--- config.mk ---
export PLATFORM = ihp-sg13g2
export DESIGN_NAME = load_store_unit
export DESIGN_NICKNAME = d
export VERILOG_FILES = /design/src/rtl/load_store_unit.sv
export SDC_FILE = /design/constraint.sdc
export NUM_CORES = 1
export LEC_CHECK = 0
export BUFFER_PORTS_ARGS = -buffer_cell sg13g2_buf_4
export CAP_MARGIN = 40
export CORE_MARGIN = 22
export CORE_UTILIZATION = 55
export CTS_CLUSTER_SIZE = 4
export DETAILED_ROUTE_END_ITERATION = 7
export GPL_TIMING_DRIVEN = 0
export PLACE_DENSITY = 0.81
export REMOVE_ABC_BUFFERS = 1
export SETUP_SLACK_MARGIN = 0.5
export SLEW_MARGIN = 15
export SYNTH_ARGS = -nofsm -noshare
export SYNTH_HDL_FRONTEND = slang
export SYNTH_SLANG_ARGS = --single-unit
--- constraint.sdc ---
create_clock -name clk -period 1.86 [get_ports clk]
set_clock_uncertainty 0.1 [all_clocks]
set_input_delay 0.279 -clock clk [delete_from_list [all_inputs] [get_ports clk]]
set_output_delay 0.279 -clock clk [all_outputs]
set_load 0.02 [all_outputs]
--- src/rtl/load_store_unit.sv ---
// ---------------------------------------------------------------------------
// load_store_unit
//
// Memory-stage load/store unit sitting between a single-cycle datapath and a
// 32-bit data bus. Byte, half and word accesses take one bus beat; doubles
// take two beats (lower word at a, upper word at a+4). Loads are sign- or
// zero-extended to 64 bits. The processor is held with `stall` until the
// access completes, which is signalled by a one-cycle `done` pulse.
//
// Parameters
//   MAX_WAIT    bus_req cycles without bus_ack before the access aborts
//
// Ports
//   clk, rst                  clock, synchronous active-low reset
//   mem_read, mem_write       load / store request (store wins if both)
//   size                      00 byte, 01 half, 10 word, 11 double
//   unsigned_ld               1 = zero-extend loads, 0 = sign-extend
//   addr, wdata               byte address (only [31:0] used), store data
//   rdata, done, stall        extended load result, completion, hold
//   misaligned, bus_err       completion status (valid with done)
//   bus_req, bus_we, bus_addr, bus_wdata, bus_be   bus request side
//   bus_ack, bus_rdata        bus response side
// ---------------------------------------------------------------------------
module load_store_unit #(
  parameter int MAX_WAIT = 15
) (
  input  logic        clk,
  input  logic        rst,
  input  logic        mem_read,
  input  logic        mem_write,
  input  logic [1:0]  size,
  input  logic        unsigned_ld,
  input  logic [63:0] addr,
  input  logic [63:0] wdata,
  output logic [63:0] rdata,
  output logic        done,
  output logic        stall,
  output logic        misaligned,
  output logic        bus_err,
  output logic        bus_req,
  output logic        bus_we,
  output logic [31:0] bus_addr,
  output logic [31:0] bus_wdata,
  output logic [3:0]  bus_be,
  input  logic        bus_ack,
  input  logic [31:0] bus_rdata
);

  // Counter only ever has to hold 0 .. MAX_WAIT-1.
  localparam int CW = (MAX_WAIT < 2) ? 1 : $clog2(MAX_WAIT);
  localparam logic [CW-1:0] WAIT_LAST = CW'(MAX_WAIT - 1);

  typedef enum logic [1:0] {IDLE, ACC0, ACC1, RESP} state_t;

  state_t          state;
  logic [CW-1:0]   wait_cnt;

  // Request fields captured at accept; the datapath may change them freely
  // while stalled.
  logic [31:0]     a_q;
  logic [1:0]      size_q;
  logic            uns_q;
  logic [31:0]     wd_hi_q;
  logic [31:0]     lo_q;

  logic            req;
  logic            accept;
  logic            lo_capture;
  logic            unused_addr_hi;

  assign req            = mem_read | mem_write;
  assign accept         = (state == IDLE) && req;
  assign lo_capture     = (state == ACC0) && bus_ack;
  assign unused_addr_hi = ^addr[63:32];

  assign stall = accept || (state == ACC0) || (state == ACC1);

  // -------------------------------------------------------------------------
  // Helper functions
  // -------------------------------------------------------------------------
  function automatic logic is_misaligned(input logic [1:0] sz,
                                         input logic [2:0] off);
    unique case (sz)
      2'b00:   return 1'b0;
      2'b01:   return off[0];
      2'b10:   return |off[1:0];
      default: return |off[2:0];
    endcase
  endfunction

  function automatic logic [3:0] lane_be(input logic [1:0] sz,
                                         input logic [1:0] off);
    unique case (sz)
      2'b00:   return 4'b0001 << off;
      2'b01:   return 4'b0011 << off;
      default: return 4'b1111;
    endcase
  endfunction

  function automatic logic [31:0] lane_wdata(input logic [1:0]  sz,
                                             input logic [31:0] wd);
    unique case (sz)
      2'b00:   return {4{wd[7:0]}};
      2'b01:   return {2{wd[15:0]}};
      default: return wd;
    endcase
  endfunction

  // Extract the addressed lane from one bus word and extend it to 64 bits.
  function automatic logic [63:0] load_extend(input logic [1:0]  sz,
                                              input logic [1:0]  off,
                                              input logic        uns,
                                              input logic [31:0] word);
    logic signed [7:0]  b;
    logic signed [15:0] h;
    logic signed [31:0] w;
    b = word[{off, 3'b000} +: 8];
    h = off[1] ? word[31:16] : word[15:0];
    w = word;
    unique case (sz)
      2'b00:   return uns ? {56'd0, b} : {{56{b[7]}}, b};
      2'b01:   return uns ? {48'd0, h} : {{48{h[15]}}, h};
      default: return uns ? {32'd0, w} : {{32{w[31]}}, w};
    endcase
  endfunction

  // -------------------------------------------------------------------------
  // Request capture (data only, no reset needed)
  // -------------------------------------------------------------------------
  always_ff @(posedge clk) begin
    if (accept) begin
      a_q     <= addr[31:0];
      size_q  <= size;
      uns_q   <= unsigned_ld;
      wd_hi_q <= wdata[63:32];
    end
    if (lo_capture) begin
      lo_q <= bus_rdata;
    end
  end

  // -------------------------------------------------------------------------
  // Control FSM with registered outputs. Bus signals are loaded on the edge
  // that enters ACC0/ACC1 so they are stable for the whole beat, and cleared
  // on the edge that leaves.
  // -------------------------------------------------------------------------
  always_ff @(posedge clk) begin
    if (!rst) begin
      state      <= IDLE;
      wait_cnt   <= '0;
      rdata      <= '0;
      done       <= 1'b0;
      misaligned <= 1'b0;
      bus_err    <= 1'b0;
      bus_req    <= 1'b0;
      bus_we     <= 1'b0;
      bus_addr   <= '0;
      bus_wdata  <= '0;
      bus_be     <= '0;
    end else begin
      done       <= 1'b0;
      misaligned <= 1'b0;
      bus_err    <= 1'b0;
      rdata      <= '0;

      unique case (state)
        IDLE: begin
          if (req) begin
            if (is_misaligned(size, addr[2:0])) begin
              state      <= RESP;
              done       <= 1'b1;
              misaligned <= 1'b1;
            end else begin
              state     <= ACC0;
              wait_cnt  <= '0;
              bus_req   <= 1'b1;
              bus_we    <= mem_write;
              bus_addr  <= {addr[31:2], 2'b00};
              bus_be    <= lane_be(size, addr[1:0]);
              bus_wdata <= lane_wdata(size, wdata[31:0]);
            end
          end
        end

        ACC0: begin
          if (bus_ack) begin
            if (size_q == 2'b11) begin
              // Second beat: doubles are 8-byte aligned, so a+4 is the
              // upper word of the same doubleword.
              state     <= ACC1;
              wait_cnt  <= '0;
              bus_addr  <= {a_q[31:2], 2'b00} + 32'd4;
              bus_be    <= 4'b1111;
              bus_wdata <= wd_hi_q;
            end else begin
              state     <= RESP;
              done      <= 1'b1;
              rdata     <= bus_we ? 64'd0
                                  : load_extend(size_q, a_q[1:0], uns_q, bus_rdata);
              bus_req   <= 1'b0;
              bus_we    <= 1'b0;
              bus_addr  <= '0;
              bus_be    <= '0;
              bus_wdata <= '0;
            end
          end else if (wait_cnt == WAIT_LAST) begin
            state     <= RESP;
            done      <= 1'b1;
            bus_err   <= 1'b1;
            bus_req   <= 1'b0;
            bus_we    <= 1'b0;
            bus_addr  <= '0;
            bus_be    <= '0;
            bus_wdata <= '0;
          end else begin
            wait_cnt <= wait_cnt + 1'b1;
          end
        end

        ACC1: begin
          if (bus_ack || (wait_cnt == WAIT_LAST)) begin
            state     <= RESP;
            done      <= 1'b1;
            bus_err   <= !bus_ack;
            rdata     <= (bus_we || !bus_ack) ? 64'd0 : {bus_rdata, lo_q};
            bus_req   <= 1'b0;
            bus_we    <= 1'b0;
            bus_addr  <= '0;
            bus_be    <= '0;
            bus_wdata <= '0;
          end else begin
            wait_cnt <= wait_cnt + 1'b1;
          end
        end

        // Single response cycle; stall is low so the request is not re-taken.
        RESP: begin
          state <= IDLE;
        end

        default: begin
          state <= IDLE;
        end
      endcase
    end
  end

endmodule
--- ihp-sg13g2_excerpts/config.mk ---
# From ihp-sg13g2/config.mk (excerpt)
# The design's config.mk overrides what is set with ?=.
export DONT_USE_CELLS += \
sg13g2_lgcp_1 \
sg13g2_sighold \
sg13g2_slgcp_1 \
sg13g2_dfrbp_2
export IO_PLACER_V ?= Metal2
export IO_PLACER_H ?= Metal3
export CORE_MARGIN ?= 17.5
export PLACE_DENSITY ?= 0.65
export MIN_ROUTING_LAYER    ?= Metal2
export MAX_ROUTING_LAYER    ?= Metal5
--- ihp-sg13g2_excerpts/tech.lef ---
# From ihp-sg13g2/lef/sg13g2_tech.lef (excerpt)
LAYER Metal2
  TYPE ROUTING ;
  DIRECTION VERTICAL ;
  PITCH 0.48 ;
  WIDTH 0.20 ;
END Metal2
LAYER Metal3
  TYPE ROUTING ;
  DIRECTION HORIZONTAL ;
  PITCH 0.42 ;
  WIDTH 0.20 ;
END Metal3
LAYER Metal4
  TYPE ROUTING ;
  DIRECTION VERTICAL ;
  PITCH 0.48 ;
  WIDTH 0.20 ;
END Metal4
LAYER Metal5
  TYPE ROUTING ;
  DIRECTION HORIZONTAL ;
  PITCH 0.42 ;
  WIDTH 0.20 ;
END Metal5
# From ihp-sg13g2/lef/sg13g2_stdcell.lef (excerpt)
SITE CoreSite
  CLASS CORE ;
  SIZE 0.48 BY 3.78 ;
END CoreSite
--- ihp-sg13g2_excerpts/setRC.tcl ---
# From ihp-sg13g2/setRC.tcl (excerpt)
# kohm/um and pF/um, for estimates until the routed wires are extracted.
set_layer_rc -layer Metal2 -resistance 2.53519E-03 -capacitance 1.69121E-04
set_layer_rc -layer Metal3 -resistance 1.54329E-03 -capacitance 1.82832E-04
set_layer_rc -layer Metal4 -resistance 6.31424E-04 -capacitance 1.66454E-04
set_layer_rc -layer Metal5 -resistance 6.84051E-04 -capacitance 8.57431E-05
set_wire_rc -signal -resistance 2.07259E-03 -capacitance 1.73072E-04
set_wire_rc -clock -resistance 2.48603E-03 -capacitance 1.44812E-04
--- ihp-sg13g2_excerpts/cells.lib ---
/* Parts of the Liberty data used for synthesis and timing (excerpt, values as in the source). It
   holds, for a selection of cell families, the type with the most total area after synthesis of run
   1. It also covers part of the worst setup path after synthesis of run 1. Some of that path's arcs
   have their delay table, with only the index points near the path's slews and loads. Where several
   tables fit an arc's edges, the slowest sets its delay; tables that set no delay on this path are
   left out. The other tables are samples, cut to their first index points. Everything else is left
   out. */
/* ihp-sg13g2/lib/sg13g2_stdcell_typ_1p20V_25C.lib */
library (sg13g2_stdcell_typ_1p20V_25C) {
  delay_model : table_lookup;
  capacitive_load_unit (1,pf);
  leakage_power_unit : "1pW";
  time_unit : "1ns";
  voltage_unit : "1V";
  nom_temperature : 25;
  nom_voltage : 1.2;
  operating_conditions (sg13g2_stdcell_typ_1p20V_25C) {
    process : 1;
    temperature : 25;
    voltage : 1.2;
  }
  power_lut_template (POWER_7x7ds1) {
    variable_1 : input_transition_time;
    variable_2 : total_output_net_capacitance;
  }
  lu_table_template (TIMING_DELAY_7x7ds1) {
    variable_1 : input_net_transition;
    variable_2 : total_output_net_capacitance;
  }
  power_lut_template (passive_POWER_7x1ds1) {
    variable_1 : input_transition_time;
  }
  cell (sg13g2_a221oi_1) {
    area : 14.5152;
    cell_leakage_power : 157.856;
    pin (Y) {
      direction : "output";
      function : "!((A1*A2)+(B1*B2)+C1)";
      timing () {
        related_pin : "B2";
        timing_sense : negative_unate;
        timing_type : combinational;
        when : "(A1 * !A2 * B1 * !C1)";
        cell_rise (TIMING_DELAY_7x7ds1) {
          index_1 ("0.0186, 0.0966");
          index_2 ("0.001, 0.0234");
          values ( \
            "0.107336, 0.3069", \
            "0.136267, 0.33759" \
          );
        }
      }
    }
    pin (A1) {
      direction : "input";
      capacitance : 0.00296655;
      rise_capacitance : 0.00294125;
      fall_capacitance : 0.00299185;
    }
    pin (A2) {
      direction : "input";
      capacitance : 0.00300247;
      rise_capacitance : 0.00305076;
      fall_capacitance : 0.00295419;
    }
    pin (B1) {
      direction : "input";
      capacitance : 0.00292453;
      rise_capacitance : 0.00291621;
      fall_capacitance : 0.00293285;
    }
    pin (B2) {
      direction : "input";
      capacitance : 0.00302059;
      rise_capacitance : 0.00308525;
      fall_capacitance : 0.00295594;
    }
    pin (C1) {
      direction : "input";
      capacitance : 0.0028559;
      rise_capacitance : 0.00293337;
      fall_capacitance : 0.00277843;
    }
  }
  cell (sg13g2_buf_8) {
    area : 23.5872;
    pin (X) {
      direction : "output";
      function : "A";
      timing () {
        related_pin : "A";
        timing_sense : positive_unate;
        timing_type : combinational;
        cell_rise (TIMING_DELAY_7x7ds1) {
          index_1 ("0.0186, 0.0966");
          index_2 ("0.001, 0.1872");
          values ( \
            "0.0558704, 0.128711", \
            "0.0936785, 0.167695" \
          );
        }
      }
    }
    pin (A) {
      direction : "input";
      capacitance : 0.00856578;
      rise_capacitance : 0.00870885;
      fall_capacitance : 0.00842272;
    }
  }
  cell (sg13g2_dfrbpq_1) {
    area : 48.9888;
    cell_leakage_power : 510.516;
    pin (Q) {
      direction : "output";
      function : "IQ";
    }
    pin (CLK) {
      direction : "input";
      capacitance : 0.00276968;
      rise_capacitance : 0.00296935;
      fall_capacitance : 0.00253673;
      internal_power () {
        rise_power (passive_POWER_7x1ds1) {
          index_1 ("0.0186, 0.0966, 0.174");
          values ( \
            "0.0110468, 0.0106605, 0.0106869" \
          );
        }
      }
    }
    pin (D) {
      direction : "input";
      capacitance : 0.00141962;
      rise_capacitance : 0.00140953;
      fall_capacitance : 0.00142972;
    }
    pin (RESET_B) {
      direction : "input";
      capacitance : 0.00508666;
      rise_capacitance : 0.00509659;
      fall_capacitance : 0.00507838;
    }
    ff (IQ,IQN) {
      clear : "RESET_B'";
      clocked_on : "CLK";
      next_state : "D";
    }
  }
  cell (sg13g2_mux2_1) {
    area : 18.144;
    cell_leakage_power : 246.339;
    pin (X) {
      direction : "output";
      function : "(!S*A0)+(S*A1)";
      timing () {
        related_pin : "S";
        timing_sense : negative_unate;
        timing_type : combinational;
        when : "(A0 * !A1)";
        cell_fall (TIMING_DELAY_7x7ds1) {
          index_1 ("0.0966, 0.174");
          index_2 ("0.001, 0.0234");
          values ( \
            "0.171992, 0.237997", \
            "0.193266, 0.259153" \
          );
        }
      }
      internal_power () {
        related_pin : "S";
        rise_power (POWER_7x7ds1) {
          index_1 ("0.0186, 0.0966, 0.174");
          index_2 ("0.001, 0.0234, 0.039");
          values ( \
            "0.00907677, 0.00945737, 0.00948487", \
            "0.00898543, 0.00934673, 0.00940513", \
            "0.00895423, 0.00924473, 0.00930633" \
          );
        }
      }
    }
    pin (A0) {
      direction : "input";
      capacitance : 0.00278055;
      rise_capacitance : 0.00282301;
      fall_capacitance : 0.00273808;
    }
    pin (A1) {
      direction : "input";
      capacitance : 0.00288461;
      rise_capacitance : 0.0029269;
      fall_capacitance : 0.00284232;
    }
    pin (S) {
      direction : "input";
      capacitance : 0.00505031;
      rise_capacitance : 0.00509659;
      fall_capacitance : 0.00500403;
    }
  }
  cell (sg13g2_nand2_1) {
    area : 7.2576;
    cell_leakage_power : 81.2456;
    pin (Y) {
      direction : "output";
      function : "!(A*B)";
    }
    pin (A) {
      direction : "input";
      capacitance : 0.00288593;
      rise_capacitance : 0.00292764;
      fall_capacitance : 0.00284422;
    }
    pin (B) {
      direction : "input";
      capacitance : 0.00297812;
      rise_capacitance : 0.00309603;
      fall_capacitance : 0.0028602;
    }
  }
  cell (sg13g2_nand4_1) {
    area : 10.8864;
    pin (Y) {
      direction : "output";
      function : "!(A*B*C*D)";
      timing () {
        related_pin : "B";
        timing_sense : negative_unate;
        timing_type : combinational;
        cell_fall (TIMING_DELAY_7x7ds1) {
          index_1 ("0.0186, 0.0966, 0.174");
          index_2 ("0.001, 0.0234");
          values ( \
            "0.0712232, 0.249198", \
            "0.0971045, 0.281225", \
            "0.115536, 0.311595" \
          );
        }
      }
    }
    pin (A) {
      direction : "input";
      capacitance : 0.00287103;
      rise_capacitance : 0.00290247;
      fall_capacitance : 0.00283958;
    }
    pin (B) {
      direction : "input";
      capacitance : 0.00301034;
      rise_capacitance : 0.00310698;
      fall_capacitance : 0.00291369;
    }
    pin (C) {
      direction : "input";
      capacitance : 0.00302907;
      rise_capacitance : 0.00313842;
      fall_capacitance : 0.00291972;
    }
    pin (D) {
      direction : "input";
      capacitance : 0.00299934;
      rise_capacitance : 0.00312127;
      fall_capacitance : 0.00287742;
    }
  }
  cell (sg13g2_nor3_1) {
    area : 9.072;
    pin (Y) {
      direction : "output";
      function : "!(A+B+C)";
      timing () {
        related_pin : "B";
        timing_sense : negative_unate;
        timing_type : combinational;
        cell_rise (TIMING_DELAY_7x7ds1) {
          index_1 ("0.0186, 0.0966, 0.174");
          index_2 ("0.001, 0.0234");
          values ( \
            "0.0713288, 0.270165", \
            "0.0964829, 0.298894", \
            "0.112423, 0.325133" \
          );
        }
      }
    }
    pin (A) {
      direction : "input";
      capacitance : 0.00301098;
      rise_capacitance : 0.00297013;
      fall_capacitance : 0.00305182;
    }
    pin (B) {
      direction : "input";
      capacitance : 0.00302226;
      rise_capacitance : 0.00301265;
      fall_capacitance : 0.00303188;
    }
    pin (C) {
      direction : "input";
      capacitance : 0.00289876;
      rise_capacitance : 0.00297618;
      fall_capacitance : 0.00282134;
    }
  }
  cell (sg13g2_o21ai_1) {
    area : 9.072;
    cell_leakage_power : 126.64;
    pin (Y) {
      direction : "output";
      function : "!((A1+A2)*B1)";
    }
    pin (A1) {
      direction : "input";
      capacitance : 0.00337155;
      rise_capacitance : 0.00346418;
      fall_capacitance : 0.00327892;
    }
    pin (A2) {
      direction : "input";
      capacitance : 0.0033406;
      rise_capacitance : 0.00352754;
      fall_capacitance : 0.00315366;
    }
    pin (B1) {
      direction : "input";
      capacitance : 0.00320963;
      rise_capacitance : 0.00329962;
      fall_capacitance : 0.00311964;
    }
  }
  cell (sg13g2_or4_2) {
    area : 16.3296;
    pin (X) {
      direction : "output";
      function : "(A+B+C+D)";
      timing () {
        related_pin : "A";
        timing_sense : positive_unate;
        timing_type : combinational;
        cell_fall (TIMING_DELAY_7x7ds1) {
          index_1 ("0.0186, 0.0966");
          index_2 ("0.001, 0.0468, 0.078");
          values ( \
            "0.231704, 0.337034, 0.381946", \
            "0.257882, 0.363022, 0.408834" \
          );
        }
      }
    }
    pin (A) {
      direction : "input";
      capacitance : 0.00256792;
      rise_capacitance : 0.0025786;
      fall_capacitance : 0.00255723;
    }
    pin (B) {
      direction : "input";
      capacitance : 0.00249513;
      rise_capacitance : 0.00252724;
      fall_capacitance : 0.00246302;
    }
    pin (C) {
      direction : "input";
      capacitance : 0.0024635;
      rise_capacitance : 0.00251222;
      fall_capacitance : 0.00241478;
    }
    pin (D) {
      direction : "input";
      capacitance : 0.00237806;
      rise_capacitance : 0.00248319;
      fall_capacitance : 0.00227294;
    }
  }
}
-- After elaboration in Yosys (flattened, before gate mapping)
Cells that the tools add are included.
- flip-flop bits (word level): 242
- word-level logic and storage cells: 126
- bits of input ports: 168
- shift-type cells: 3
- muxes and demuxes: 70
- reduce and logical (&&, ||, !) cells: 18
- eq/ne operators: 16
- bitwise logic cells: 1
- $add $sub $neg: 2
- operators with widths (cell ; count):
    64-bit 2-to-1 mux ; 8
    32-bit 2-to-1 mux ; 10
    64-bit one-hot mux with 2 select lines ; 2
    32-bit one-hot mux with 3 select lines ; 2
    32-bit one-hot mux with 2 select lines ; 1
    4-bit 2-to-1 mux ; 12
    32-bit by 3-bit adder with 32-bit output (second input constant) ; 1
    32-bit by 6-bit indexed part select with 8-bit output ; 1
    4-bit one-hot mux with 3 select lines ; 2
    1-bit 2-to-1 mux ; 20
    16-bit 2-to-1 mux ; 1
    1-bit one-hot mux with 3 select lines ; 4
    6-bit AND reduction ; 2
    2-bit 2-to-1 mux ; 5
    2-bit == test (second input constant) ; 4
    2-bit one-hot mux with 4 select lines ; 1
    4-bit one-hot mux with 2 select lines ; 1
    2-bit by 1-bit == test with 1-bit output (second input constant) ; 3
    2-bit zero test ; 3
    2-bit != test (second input constant) ; 3
    3-bit by 2-bit != test with 1-bit output (second input constant) ; 2
    3-bit != test (second input constant) ; 2
    5-bit AND reduction ; 1
    4-bit by 1-bit adder with 4-bit output (second input constant) ; 1
    14 further kinds ; 18

-- Longest topological paths before layout
Gate-level depths: netlist of run 1.
- word-level depth: 8
- depth in mapped cells: 10
- depth with buffers taken out: 5

-- Worst setup path before layout of run 1
OpenSTA, ideal clock, no wires.
- kind: register to register
- from: reg a_q[3]
- to: reg bus_addr[21]
- stages on the path, launching flop included: 9
- setup slack: 406 ps
- data arrival time: 1216 ps
- clock period less this slack: 1454 ps
- buffers on the path: 3
- setup time: 138 ps
- required time: 1622 ps
- cells stage by stage: dfrbpq_1 > buf_8 > nand4_1 > buf_4 > or4_2 > buf_4 > nor3_1 > mux2_1 > a221oi_1
- word-level cells in the longest chain between the ends: 4
- RTL lines (what ; RTL line ; text):
    start, declared ; 60 ; logic [31:0] a_q;
    start signal, assigned ; 132 ; a_q <= addr[31:0];
    32-bit by 3-bit adder with 32-bit output ; 192 ; bus_addr <= {a_q[31:2], 2'b00} + 32'd4;
    32-bit 2-to-1 mux ; 187 ; if (size_q == 2'b11) begin
    32-bit 2-to-1 mux ; 186 ; if (bus_ack) begin
    32-bit one-hot mux with 3 select lines ; 166 ; unique case (state)
    end signal, assigned ; 178 ; bus_addr <= {addr[31:2], 2'b00};
    end signal, assigned ; 192 ;
    end, declared ; 42 ; output logic [31:0] bus_addr,
No other way between the ends.
A chain may end at the register's enable or synchronous reset.

-- Final worst setup path of run 1
- from: reg state[1]
- to: reg bus_addr[19]
- word-level cells in the longest chain between the ends: 3
- elaborated cells between the ends (all ways): 10
- those cells by class: eq/ne: 6; mux: 1; reduce/logical: 3
- RTL lines (what ; RTL line ; text):
    start, declared ; 55 ; state_t state;
    start signal, assigned ; 149 ; state <= IDLE;
    start signal, assigned ; 170 ; state <= RESP;
    start signal, assigned ; 174 ; state <= ACC0;
    2-bit by 1-bit == test with 1-bit output, or another cell as far along ; 166 ;
    3-bit by 2-bit != test with 1-bit output (no source line), or another cell as far along ; -- ;
    5-bit AND reduction (no source line) ; -- ;
Parallel ways exist; a longest one is shown, timed or not.

-- The excerpt's cells in the synthesized netlist of run 1
- cells by type (cell ; count ; total area (um^2)):
    dfrbpq_1 ; 240 ; 11757.3
    mux2_1 ; 109 ; 1977.7
    a221oi_1 ; 64 ; 929.0
    nand2_1 ; 105 ; 762.0
    o21ai_1 ; 62 ; 562.5
    nor3_1 ; 59 ; 535.2
    buf_8 ; 10 ; 235.9
    nand4_1 ; 13 ; 141.5
    or4_2 ; 1 ; 16.3
    other types (29) ; 466 ; 4496.6
    total ; 1129 ; 21414.0

-- Slew, load and delay along the worst setup path after synthesis of run 1
OpenSTA, ideal clock, no wires.
- kind: register to register
- clock arrival at the launching flip-flop: 0.0000 ns
- arc by arc (cell ; arc ; edges ; input slew (ns) ; load (pF) ; arc delay (ns)):
    dfrbpq_1 ; CLK to Q ; rise to rise ; 0.0000 ; 0.0087 ; 0.1698
    buf_8 ; A to X ; rise to rise ; 0.0467 ; 0.0199 ; 0.0769
    nand4_1 ; B to Y ; rise to fall ; 0.0248 ; 0.0036 ; 0.0935
    buf_4 ; A to X ; fall to fall ; 0.0812 ; 0.0316 ; 0.1140
    or4_2 ; A to X ; fall to fall ; 0.0404 ; 0.0036 ; 0.2449
    buf_4 ; A to X ; fall to fall ; 0.0534 ; 0.0348 ; 0.1027
    nor3_1 ; B to Y ; fall to rise ; 0.0419 ; 0.0051 ; 0.1154
    mux2_1 ; S to X ; rise to fall ; 0.1092 ; 0.0030 ; 0.1812
    a221oi_1 ; B2 to Y ; fall to rise ; 0.0354 ; 0.0014 ; 0.1172
- data arrival time: 1.2157 ns
- required time: 1.6220 ns
- setup slack: 0.4063 ns

==> reports/qor.csv, run 1 <==
stage;metric;value;unit
logic_synthesis;muxShareOfSynthArea;9.51;%
logic_synthesis;synth_compound_area_share;14.2;%
critical_path;worst_setup_path_end_kind;register;
placement;place_worst_setup_slack;-945;ps
logic_synthesis;synth_comb_area_leader;compound AO/OA/AOI/OAI gates;
floorplanning;rows;52;
sta;drv_fanout;1;
logic_synthesis;synth_area_leaders;dfrbpq_1, mux2_1, a221oi_1;
logic_synthesis;synthXorXnorAreaFrac;1.22;%
routing;detail_route.first_pass.iterations;5;
status;status;finished with violations;
clock_tree;clkTransAtPathRegs;20;ps
logic_synthesis;syn_area;0.0214;mm2
logic_synthesis;synthDistinctLibCells;38;
clock_tree;clock_sinks;240;
hold_path;hold_class;primary input to register;
placement;placed_cells;1661;
cells_and_area;diodes;0;
placement;routabilityCongestion;0.582;
logic_synthesis;ys_ff_latch;240;
critical_path;arrival;2090;ps
placement;placed_area;0.0269;mm2
sta;finalCriticalPeriod;1980;ps
clock_tree;clk-insertion-delay-late;400;ps
clock_tree;clockBufferDepth;3;
logic_synthesis;seq_area_frac_synth;54.9;%
placement;io_buffers;271;
hold_path;hold_depth;2;
grt;antenna_found_initial;0;
sta;setup_tns;-469;ps
power;leakagePower;656;nW
critical_path;required;1970;ps
critical_path;regToRegStartpoint;state[1];
sta;rsz0062_at_grt;true;
routing;wl_metal4;18300;um
critical_path;path_max_fanout;5;
clock_tree;cts_tree;built;
clock_tree;cts_buffers;77;
sta;finalMaxSlewViolations;0;
logic_synthesis;syn_inst;1129;
cells_and_area;final_area;0.0371;mm2
sta;relSlewSlack;83.7;%
routing;drt_iter0_markers;2028;
sta;timing.fmax;506;MHz
logic_synthesis;yosysTopAreaCell;dfrbpq_1;
sta;whs;34.6;ps
critical_path;reg2regPathDepth;14;
cells_and_area;final_cells;2014;
logic_synthesis;yosys_warnings;1;
grt;grt_first_pass_wirelength;112000;um
routing;drc;0;
routing;metal2Wirelength;42900;um
grt;gr-total-overflow;0;
logic_synthesis;synth-simple-area-share;13.7;%
sta;setup_viol;11;
sta;finalCritPeriodShare;106;%
logic_synthesis;synth_top_area_share;54.9;%
logic_synthesis;postSynthAreaPerCell;19.0;um2
power;max-vdd-ir-drop;0.0116;V
cells_and_area;syn_to_final_growth;73.2;%
cells_and_area;fin_util;95.9;%
cells_and_area;nNetsFinal;2180;
hold_path;hold_start;bus_rdata[15];
routing;wl_metal3;35600;um
sta;tightest_slew;408;ps
floorplanning;io-pin-count;306;
routing;via_per_inst;7.43;
critical_path;startpoint_type;register;
grt;grt_use_total;17.3;%
critical_path;path_class;register to register;
hold_path;holdPathEnd;lo_q[15];
placement;place_hpwl;41400;um
routing;wire_per_inst;48.3;um
critical_path;rrSetupSlack;-120;ps
clock_tree;cts-root-buf;buf_8;
clock_tree;htreeDepth;4;
floorplanning;die_y;241;um
status;violations;max-fanout violations, negative setup slack;
routing;ant_nets;0;
critical_path;reg2reg_to;bus_addr[19];
grt;grt_pass1_vias;13100;
floorplanning;die_w;241;um
grt;grt_max_degree;17;
cells_and_area;drive_gt1_share;34.7;%
floorplanning;initial_core_util;55.4;%
power;total_power;23.9;mW
flow_run;max_cap_viol_count;0;
routing;route.vias.total;15000;
sta;setup_ws;-117;ps
routing;routed_wl;97200;um
power;powerDensity;644;mW/mm2
floorplanning;die-area;0.0582;mm2
floorplanning;core;0.0387;mm2
floorplanning;taps;0;
sta;hold_violations;0;
==> final cells by class <==
class                   count  area [um2]
clock buffers              81        3650
inverters                  40         220
tie cells                 242        1760
fillers                   484        1590
multi-input cells         739        8980
repair buffers            672       10700
flip-flops and latches    240       11800
==> sequential cells by signal (all words and copies together) (netlist names) <==
register    cells
a_q            32
bus_addr       30
bus_be          4
bus_err         1
bus_req         1
bus_wdata      32
bus_we          1
done            1
lo_q           32
misaligned      1
rdata          64
size_q          2
state           2
uns_q           1
wait_cnt        4
wd_hi_q        32
==> cells in the final DEF (no fill, tap or decap), types with 8 or more instances in the layout <==
| master | netlist | layout |
|---|---|---|
| buf_8 | 10 | 81 |
| tiehi | 1 | 240 |
| a22oi_1 | 35 | 35 |
| nor2b_1 | 60 | 31 |
| nand4_1 | 13 | 13 |
| nor3_2 | 0 | 32 |
| nor3_1 | 59 | 27 |
| nand2_2 | 3 | 14 |
| a21o_1 | 22 | 22 |
| nand2_1 | 105 | 94 |
| xnor2_1 | 11 | 11 |
| buf_1 | 47 | 116 |
| a221oi_1 | 64 | 64 |
| dfrbpq_1 | 240 | 228 |
| buf_4 | 23 | 288 |
| inv_1 | 40 | 39 |
| nor2_1 | 21 | 13 |
| nand2b_1 | 16 | 14 |
| o21ai_1 | 62 | 62 |
| nor2_2 | 3 | 11 |
| nor2b_2 | 1 | 30 |
| dfrbpq_2 | 0 | 12 |
| nand3_1 | 10 | 10 |
| a21oi_2 | 0 | 47 |
| dlygate4sd3_1 | 0 | 98 |
| nand3b_1 | 8 | 8 |
| buf_16 | 0 | 118 |
| buf_2 | 28 | 52 |
| a21oi_1 | 97 | 50 |
| mux2_1 | 109 | 109 |
==> cell usage after synthesis, drive strengths merged <==
cell type / instances
inv: 40
xnor2: 11
a21oi: 97
dfrbpq: 240
nor2: 24
nand2b: 16
or4: 2
a21o: 22
a221oi: 64
buf: 108
mux2: 110
mux4: 1
nor3: 59
nor2b: 61
tielo: 1
and3: 5
a22oi: 35
and4: 2
nand3: 10
or2: 4
xor2: 7
nand2: 108
nand4: 13
or3: 1
nand3b: 8
o21ai: 62
tiehi: 1
nor4: 12
and2: 5
==> report_power, final <==
group	switching, mW	internal, mW	total, mW
Sequential	0.739	8.56	9.30
Clock	2.55	6.27	8.82
Combinational	2.85	2.93	5.77
==> how the worst max path moves through the flow <==
stage               startpoint       endpoint  slack (ps)  cells past startpoint
global placement     mem_write   bus_addr[12]       -7340                      6
detailed placement    state[1]      rdata[59]        -940                     14
finish                state[1]   bus_addr[19]        -120                     14
floorplan             state[1]   bus_addr[11]       -3920                      5
global route          state[1]  bus_wdata[26]        -180                     14
CTS                   state[1]      rdata[60]         190                     14
==> kinds of logic (layout without fill, tap and decap cells) <==
family | Yosys count | after routing
simple gates | 330 | 330
compound gates | 280 | 280
flops | 240 | 240
buf+inv | 148 | 793
mux | 111 | 111
xor+xnor | 18 | 18
other cells | 2 | 242
==> critical path, cell delays in order, from the launching register on <==
cell,delay (ps)
dfrbpq_2,200
buf_8,90
nand3b_1,130
buf_2,120
buf_8,80
buf_16,70
buf_2,90
nor2b_2,100
buf_2,120
buf_8,90
buf_8,80
buf_8,70
nand2b_1,70
mux2_1,150
a221oi_1,230
==> layer usage <==
layer,global-route usage (%),share of wire [%]
Metal2,46.2,44
Metal3,23.0,37
Metal4,3.01,19
Metal5,0,0.45
==> repair_timing <==
| item | 4_1_cts | 5_1_grt |
|---|---|---|
| pin swaps | 84 | 80 |
| gates cloned | 0 | 0 |
| hold buffers | 97 | 1 |
| gates resized for setup | 333 | 196 |
| hold endpoints to repair | 131 | 1 |
| setup buffers | 115 | 59 |
| setup endpoints to repair | 215 | 221 |
(Power assumes the default switching activity.)
==> run 2: changes to the inputs <==
- BUFFER_PORTS_ARGS: -buffer_cell sg13g2_buf_4 -> -buffer_cell sg13g2_buf_2
==> reports/qor.csv, run 2 (synthesized netlist as in run 1, its figures left out) <==
stage;metric;value;unit;change
sta;drv_fanout;1;;unchanged
cells_and_area;regMostFlops;rdata;;unchanged
placement;placed_cells;1662;;was 1661
power;p_comb_share;23.9;%;was 24.2%
floorplanning;rows;52;;unchanged
status;violations;max-fanout violations, negative setup slack;;unchanged
floorplanning;io-pin-count;306;;unchanged
cells_and_area;fillCellCount;653;;was 484
clock_tree;cts-root-buf;buf_8;;unchanged
floorplanning;initial_core_util;55.4;%;unchanged
critical_path;regToRegStartpoint;state[1];;unchanged
placement;place_worst_setup_slack;-926;ps;was -945 ps
routing;detail_route.first_pass.iterations;5;;unchanged
cells_and_area;nNetsFinal;2149;;was 2180
routing;ant_nets;0;;unchanged
critical_path;required;1970;ps;about the same
critical_path;reg2reg_to;bus_addr[18];;was bus_addr[19]
floorplanning;core;0.0387;mm2;unchanged
routing;wire_per_inst;45.3;um;was 48.3 um
critical_path;crit_chain;buf_8, nand3b_1, buf_2, buf_8, buf_16, buf_8, nor2b_2, buf_2, buf_8, buf_16, buf_16, nand2b_1, mux2_1, a221oi_1;;was buf_8, nand3b_1, buf_2, buf_8, buf_16, buf_2, nor2b_2, buf_2, buf_8, buf_8, buf_8, nand2b_1, mux2_1, a221oi_1
sta;setup_viol;1;;was 11
floorplanning;taps;0;;unchanged
routing;route.vias.total;14400;;was 15000
critical_path;path_max_fanout;7;;was 5
cells_and_area;regArea;0.0118;mm2;unchanged
floorplanning;die_y;241;um;unchanged
cells_and_area;syn_to_final_growth;67.5;%;was 73.2%
power;max-vdd-ir-drop;0.0187;V;was 0.0116 V
sta;timing.fmax;538;MHz;was 506 MHz
sta;whs;17.4;ps;was 34.6 ps
cells_and_area;final_area;0.0359;mm2;was 0.0371 mm2
clock_tree;htreeDepth;4;;unchanged
critical_path;crit_top_cell;buf_8;;unchanged
grt;grt_use_total;16.7;%;was 17.3%
grt;antenna_found_initial;0;;unchanged
hold_path;holdPathEnd;rdata[55];;was lo_q[15]
sta;rsz0062_at_grt;true;;unchanged
floorplanning;die_w;241;um;unchanged
critical_path;startpoint_type;register;;unchanged
grt;grt_pass1_vias;12900;;was 13100
clock_tree;clockBufferDepth;3;;unchanged
sta;finalCriticalPeriod;1860;ps;was 1980 ps
cells_and_area;drive_gt1_share;34.6;%;was 34.7%
routing;routed_wl;89900;um;was 97200 um
sta;finalCritPeriodShare;100;%;was 106%
floorplanning;die-area;0.0582;mm2;unchanged
power;p_seq_share;39.1;%;was 38.9%
cells_and_area;multi_input_area;0.00892;mm2;was 0.00898 mm2
cells_and_area;final_common_cell;buf_2;;was buf_4
critical_path;worst_setup_path_end_kind;register;;unchanged
clock_tree;cts_tree;built;;unchanged
power;powerDensity;659;mW/mm2;was 644 mW/mm2
power;p_sw_share;25.1;%;was 25.7%
clock_tree;clk-insertion-delay-late;400;ps;about the same
routing;via_per_inst;7.28;;was 7.43
critical_path;rrSetupSlack;-0.2;ps;was -120 ps
critical_path;critical_path.slowest_cell;a221oi_1;;unchanged
cells_and_area;diodes;0;;unchanged
routing;drt_iter0_markers;2028;;unchanged
cells_and_area;final_cell_mix;buf_2, tiehi, dfrbpq_1, buf_16, mux2_1;;was buf_4, tiehi, dfrbpq_1, buf_16, buf_1
cells_and_area;fin_util;92.7;%;was 95.9%
cells_and_area;final_cells;1983;;was 2014
power;p_sw;5.94;mW;was 6.14 mW
critical_path;critPathMaxStageDelay;240;ps;was 230 ps
power;p_int;17.7;mW;was 17.8 mW
hold_path;hold_class;primary input to register;;unchanged
placement;io_buffers;271;;unchanged
sta;finalMaxSlewViolations;0;;unchanged
sta;relSlewSlack;82.6;%;was 83.7%
hold_path;hold_depth;3;;was 2
clock_tree;clock_sinks;240;;unchanged
placement;placed_area;0.0254;mm2;was 0.0269 mm2
routing;drc;0;;unchanged
cells_and_area;largest_register_ffs;64;;unchanged
critical_path;path_class;register to register;;unchanged
critical_path;arrival;1970;ps;was 2090 ps
placement;place_hpwl;41100;um;was 41400 um
clock_tree;clkTransAtPathRegs;20;ps;about the same
placement;routabilityCongestion;0.584;;was 0.582
sta;setup_ws;-0.198;ps;was -117 ps
power;clkPwrFrac;37.0;%;was 36.9%
flow_run;max_cap_viol_count;0;;unchanged
status;status;finished with violations;;unchanged
grt;grt_max_degree;17;;unchanged
grt;gr-total-overflow;0;;unchanged
critical_path;reg2regPathDepth;14;;unchanged
power;leakagePower;686;nW;was 656 nW
clock_tree;cts_buffers;77;;unchanged
sta;hold_violations;0;;unchanged
grt;grt_first_pass_wirelength;109000;um;was 112000 um
hold_path;hold_start;bus_rdata[23];;was bus_rdata[15]
sta;tightest_slew;436;ps;was 408 ps
[run 2: cell count changes in the layout (fill, tap and decap cells not counted), moves of 7 or more]
cell,before,now
buf_4,288,21
buf_2,52,316
buf_1,116,89
buf_16,118,140
buf_8,81,65
nor2b_1,31,46
nor2b_2,30,15
a21oi_1,50,59
a21oi_2,47,38
nand2_1,94,86
nand2_2,14,22
dlygate4sd3_1,98,91
[run 2: how the worst max path moves through the flow]
stage                     startpoint           end  slack, ps  cells after the start
after detailed placement    state[1]     rdata[49]       -930                     14
after global routing         a_q[12]  bus_addr[29]        -30                      6
after global placement     mem_write  bus_addr[12]      -7330                      6
after floorplan             state[1]  bus_addr[11]      -3920                      5
after CTS                   state[1]     rdata[45]        200                     14
final                       state[1]  bus_addr[18]       -0.2                     14
[run 2: final cells by class]
type                    instances  area share [%]
clock buffers                  81            10.2
inverters                      40           0.612
multi-input cells             739            24.9
flip-flops and latches        240            32.8
tie cells                     242            4.90
repair buffers                641            26.6
[run 2: critical path, delay by kind of cell (launching register included)]
family,cells,cell delay (ps)
buffers and inverters,9,740
and+or+nand+nor,3,250
AOI/OAI and AO/OA,1,240
DFF,1,200
muxes,1,140
[run 2: metrics by stage]
stage | power [mW] | setup TNS, ps
floorplan | 11.1 | -395530
global placement | 12.3 | -807060
detailed placement | 12.1 | -61700
CTS | 21.6 | 0
global route | 24.0 | -50.2
finish | 23.6 | -0.198
[run 2: routing by layer]
metal   global-route usage, %  wire length [um]
Metal5                  0.113               603
Metal2                   43.9             40100
Metal3                   22.0             33400
Metal4                   3.79             15800
[run 2: power groups by stage]
stage,logic [mW],registers (mW),clock network (mW)
2_1_floorplan,1.99,9.15,0
3_3_place_gp,3.24,9.07,0
3_5_place_dp,3.06,9.07,0
4_1_cts,4.14,9.03,8.46
5_1_grt,5.83,9.28,8.90
6_report,5.66,9.24,8.74
[run 2: repair_timing]
action,CTS,global route
hold endpoints to repair,99,2
setup endpoints to repair,217,215
hold buffers,89,2
setup buffers,103,46
pin swaps,103,67
gates resized for setup,363,197
==> run 3: changes to the inputs <==
- CAP_MARGIN: 40 -> 20
- CELL_PAD_IN_SITES_DETAIL_PLACEMENT: not set -> 0
- CELL_PAD_IN_SITES_GLOBAL_PLACEMENT: not set -> 1
- CORE_UTILIZATION: 55 -> 44
- PLACE_DENSITY: 0.81 -> 0.8
==> reports/qor.csv, run 3 (synthesized netlist as in run 1, its figures left out) <==
stage;metric;value;unit;change
routing;wl_metal3;26600;um;was 33400 um
routing;via_per_inst;5.71;;was 7.28
critical_path;crit_top_cell;buf_8;;unchanged
placement;place_hpwl;41800;um;was 41100 um
routing;ant_nets;0;;unchanged
sta;relSlewSlack;84.3;%;was 82.6%
critical_path;crit_start;state[1];;unchanged
cells_and_area;final_cells;1933;;was 1983
critical_path;arrival;1690;ps;was 1970 ps
sta;finalCriticalPeriod;1530;ps;was 1860 ps
floorplanning;die_w;265;um;was 241 um
hold_path;hold_class;primary input to register;;unchanged
routing;routed_wl;60100;um;was 89900 um
grt;grt_max_degree;17;;unchanged
critical_path;crit_buf_inv;7;;was 9
critical_path;path_class;register to register;;unchanged
critical_path;crit_chain;buf_8, nand3b_1, buf_2, buf_8, or3_1, buf_8, buf_16, nor2_2, o21ai_1, buf_8, buf_16, a21oi_2;;was buf_8, nand3b_1, buf_2, buf_8, buf_16, buf_8, nor2b_2, buf_2, buf_8, buf_16, buf_16, nand2b_1, mux2_1, a221oi_1
sta;tightest_slew;393;ps;was 436 ps
placement;placed_cells;1664;;was 1662
cells_and_area;final_common_cell;buf_2;;unchanged
status;status;finished with violations;;unchanged
sta;timing.fmax;654;MHz;was 538 MHz
grt;grt_pass1_vias;11300;;was 12900
critical_path;path_max_fanout;8;;was 7
sta;finalMaxSlewViolations;0;;unchanged
placement;io_buffers;271;;unchanged
sta;setup_viol;0;;was 1
flow_run;max_cap_viol_count;0;;unchanged
critical_path;path_delay_family;buffers and inverters;;unchanged
sta;finalCritPeriodShare;82.2;%;was 100%
floorplanning;taps;0;;unchanged
sta;setup_tns;0;ps;was -0.198 ps
grt;grt_first_pass_wirelength;86900;um;was 109000 um
sta;hold_violations;0;;unchanged
clock_tree;cts-root-buf;buf_8;;unchanged
hold_path;hold_start;addr[24];;was bus_rdata[23]
cells_and_area;largest_register_ffs;64;;unchanged
critical_path;regToRegStartpoint;state[1];;unchanged
critical_path;worst_setup_path_end_kind;register;;unchanged
power;powerDensity;642;mW/mm2;was 659 mW/mm2
routing;metal2Wirelength;32000;um;was 40100 um
grt;antenna_found_initial;0;;unchanged
routing;drc;0;;unchanged
cells_and_area;final_cell_mix;buf_2, tiehi, dfrbpq_1, buf_16, mux2_1;;unchanged
cells_and_area;regMostFlops;rdata;;unchanged
floorplanning;core;0.0483;mm2;was 0.0387 mm2
cells_and_area;fillCellCount;1995;;was 653
cells_and_area;diodes;0;;unchanged
critical_path;critPathMaxStageDelay;180;ps;was 240 ps
status;violations;max-fanout violations;;was max-fanout violations, negative setup slack
clock_tree;clk-insertion-delay-late;390;ps;was 400 ps
clock_tree;clkTransAtPathRegs;20;ps;about the same
cells_and_area;final_area;0.0347;mm2;was 0.0359 mm2
power;leakagePower;1230;nW;was 686 nW
routing;drt_iter0_markers;792;;was 2028
power;max-vdd-ir-drop;0.0218;V;was 0.0187 V
cells_and_area;syn_to_final_growth;61.9;%;was 67.5%
routing;wl_metal4;1530;um;was 15800 um
critical_path;critical_path.slowest_cell;dfrbpq_2;;was a221oi_1
clock_tree;clockBufferDepth;3;;unchanged
routing;detail_route.first_pass.iterations;7;;was 5
grt;gr-total-overflow;0;;unchanged
floorplanning;die_y;265;um;was 241 um
clock_tree;clock_sinks;240;;unchanged
placement;routabilityCongestion;0.580;;was 0.584
clock_tree;cts_buffers;77;;unchanged
sta;rsz0062_at_grt;true;;unchanged
sta;drv_fanout;1;;unchanged
cells_and_area;nNetsFinal;2099;;was 2149
clock_tree;htreeDepth;4;;unchanged
floorplanning;die-area;0.0700;mm2;was 0.0582 mm2
critical_path;required;2020;ps;was 1970 ps
grt;grt_use_total;10.9;%;was 16.7%
floorplanning;rows;58;;was 52
cells_and_area;drive_gt1_share;32.8;%;was 34.6%
floorplanning;initial_core_util;44.3;%;was 55.4%
floorplanning;io-pin-count;306;;unchanged
sta;whs;17.4;ps;about the same
clock_tree;cts_tree;built;;unchanged
placement;placed_area;0.0254;mm2;about the same
routing;wire_per_inst;31.1;um;was 45.3 um
critical_path;startpoint_type;register;;unchanged
routing;route.vias.total;11000;;was 14400
[run 3: through the flow]
stage	total power, mW	worst slack (ps)	util (%)
finish	22.3	330	71.8
global route	22.9	280	71.8
CTS	21.9	367	70.1
detailed placement	12.1	-618	52.6
global placement	12.4	-7910	50.6
floorplan	11.1	-3920	-
[run 3: layout make-up]
| type | instances | area [um2] | area share (%) |
|---|---|---|---|
| sequential | 240 | 11800 | 34.0 |
| multi-input combinational | 739 | 8820 | 25.4 |
| timing repair buffer | 591 | 8450 | 24.4 |
| clock buffer | 81 | 3650 | 10.5 |
| tie | 242 | 1760 | 5.07 |
| inverter | 40 | 221 | 0.638 |
[run 3: final timing paths]
kind         slack [ps]  cells past startpoint        end
max reg2reg         330                     12  rdata[39]
max                 330                     12  rdata[39]
min                  20                      2    a_q[24]
min reg2reg         180                      2   rdata[8]
[run 3: metal layers]
layer | track usage, % | vias up | share of wire, %
Metal5 | 0 | - | 0.0067
Metal4 | 0.181 | 2 | 2.5
Metal3 | 17.4 | 263 | 44
Metal2 | 27.2 | 5152 | 53
Metal1 | - | 5613 | -
[run 3: worst register-to-register path: cells and delay by family, from the launching register on]
family | cells | stage delay, ps
buffers and inverters | 7 | 650
flip-flops | 1 | 180
AND/OR/NAND/NOR | 3 | 310
AO/OA/AOI/OAI | 2 | 180
[run 3: timing repair]
item | in CTS | in global routing
setup endpoints to repair | 206 | 189
pin swaps | 95 | 51
resized for setup | 377 | 87
setup buffers | 72 | 21
hold buffers | 95 | 0
endpoints found under the hold margin | 112 | 0
[run 3: power breakdown]
part | switching, mW | internal [mW] | total, mW
Combinational | 2.15 | 2.59 | 4.74
Clock | 2.24 | 6.26 | 8.50
Sequential | 0.459 | 8.57 | 9.02
Total | 4.84 | 17.4 | 22.3
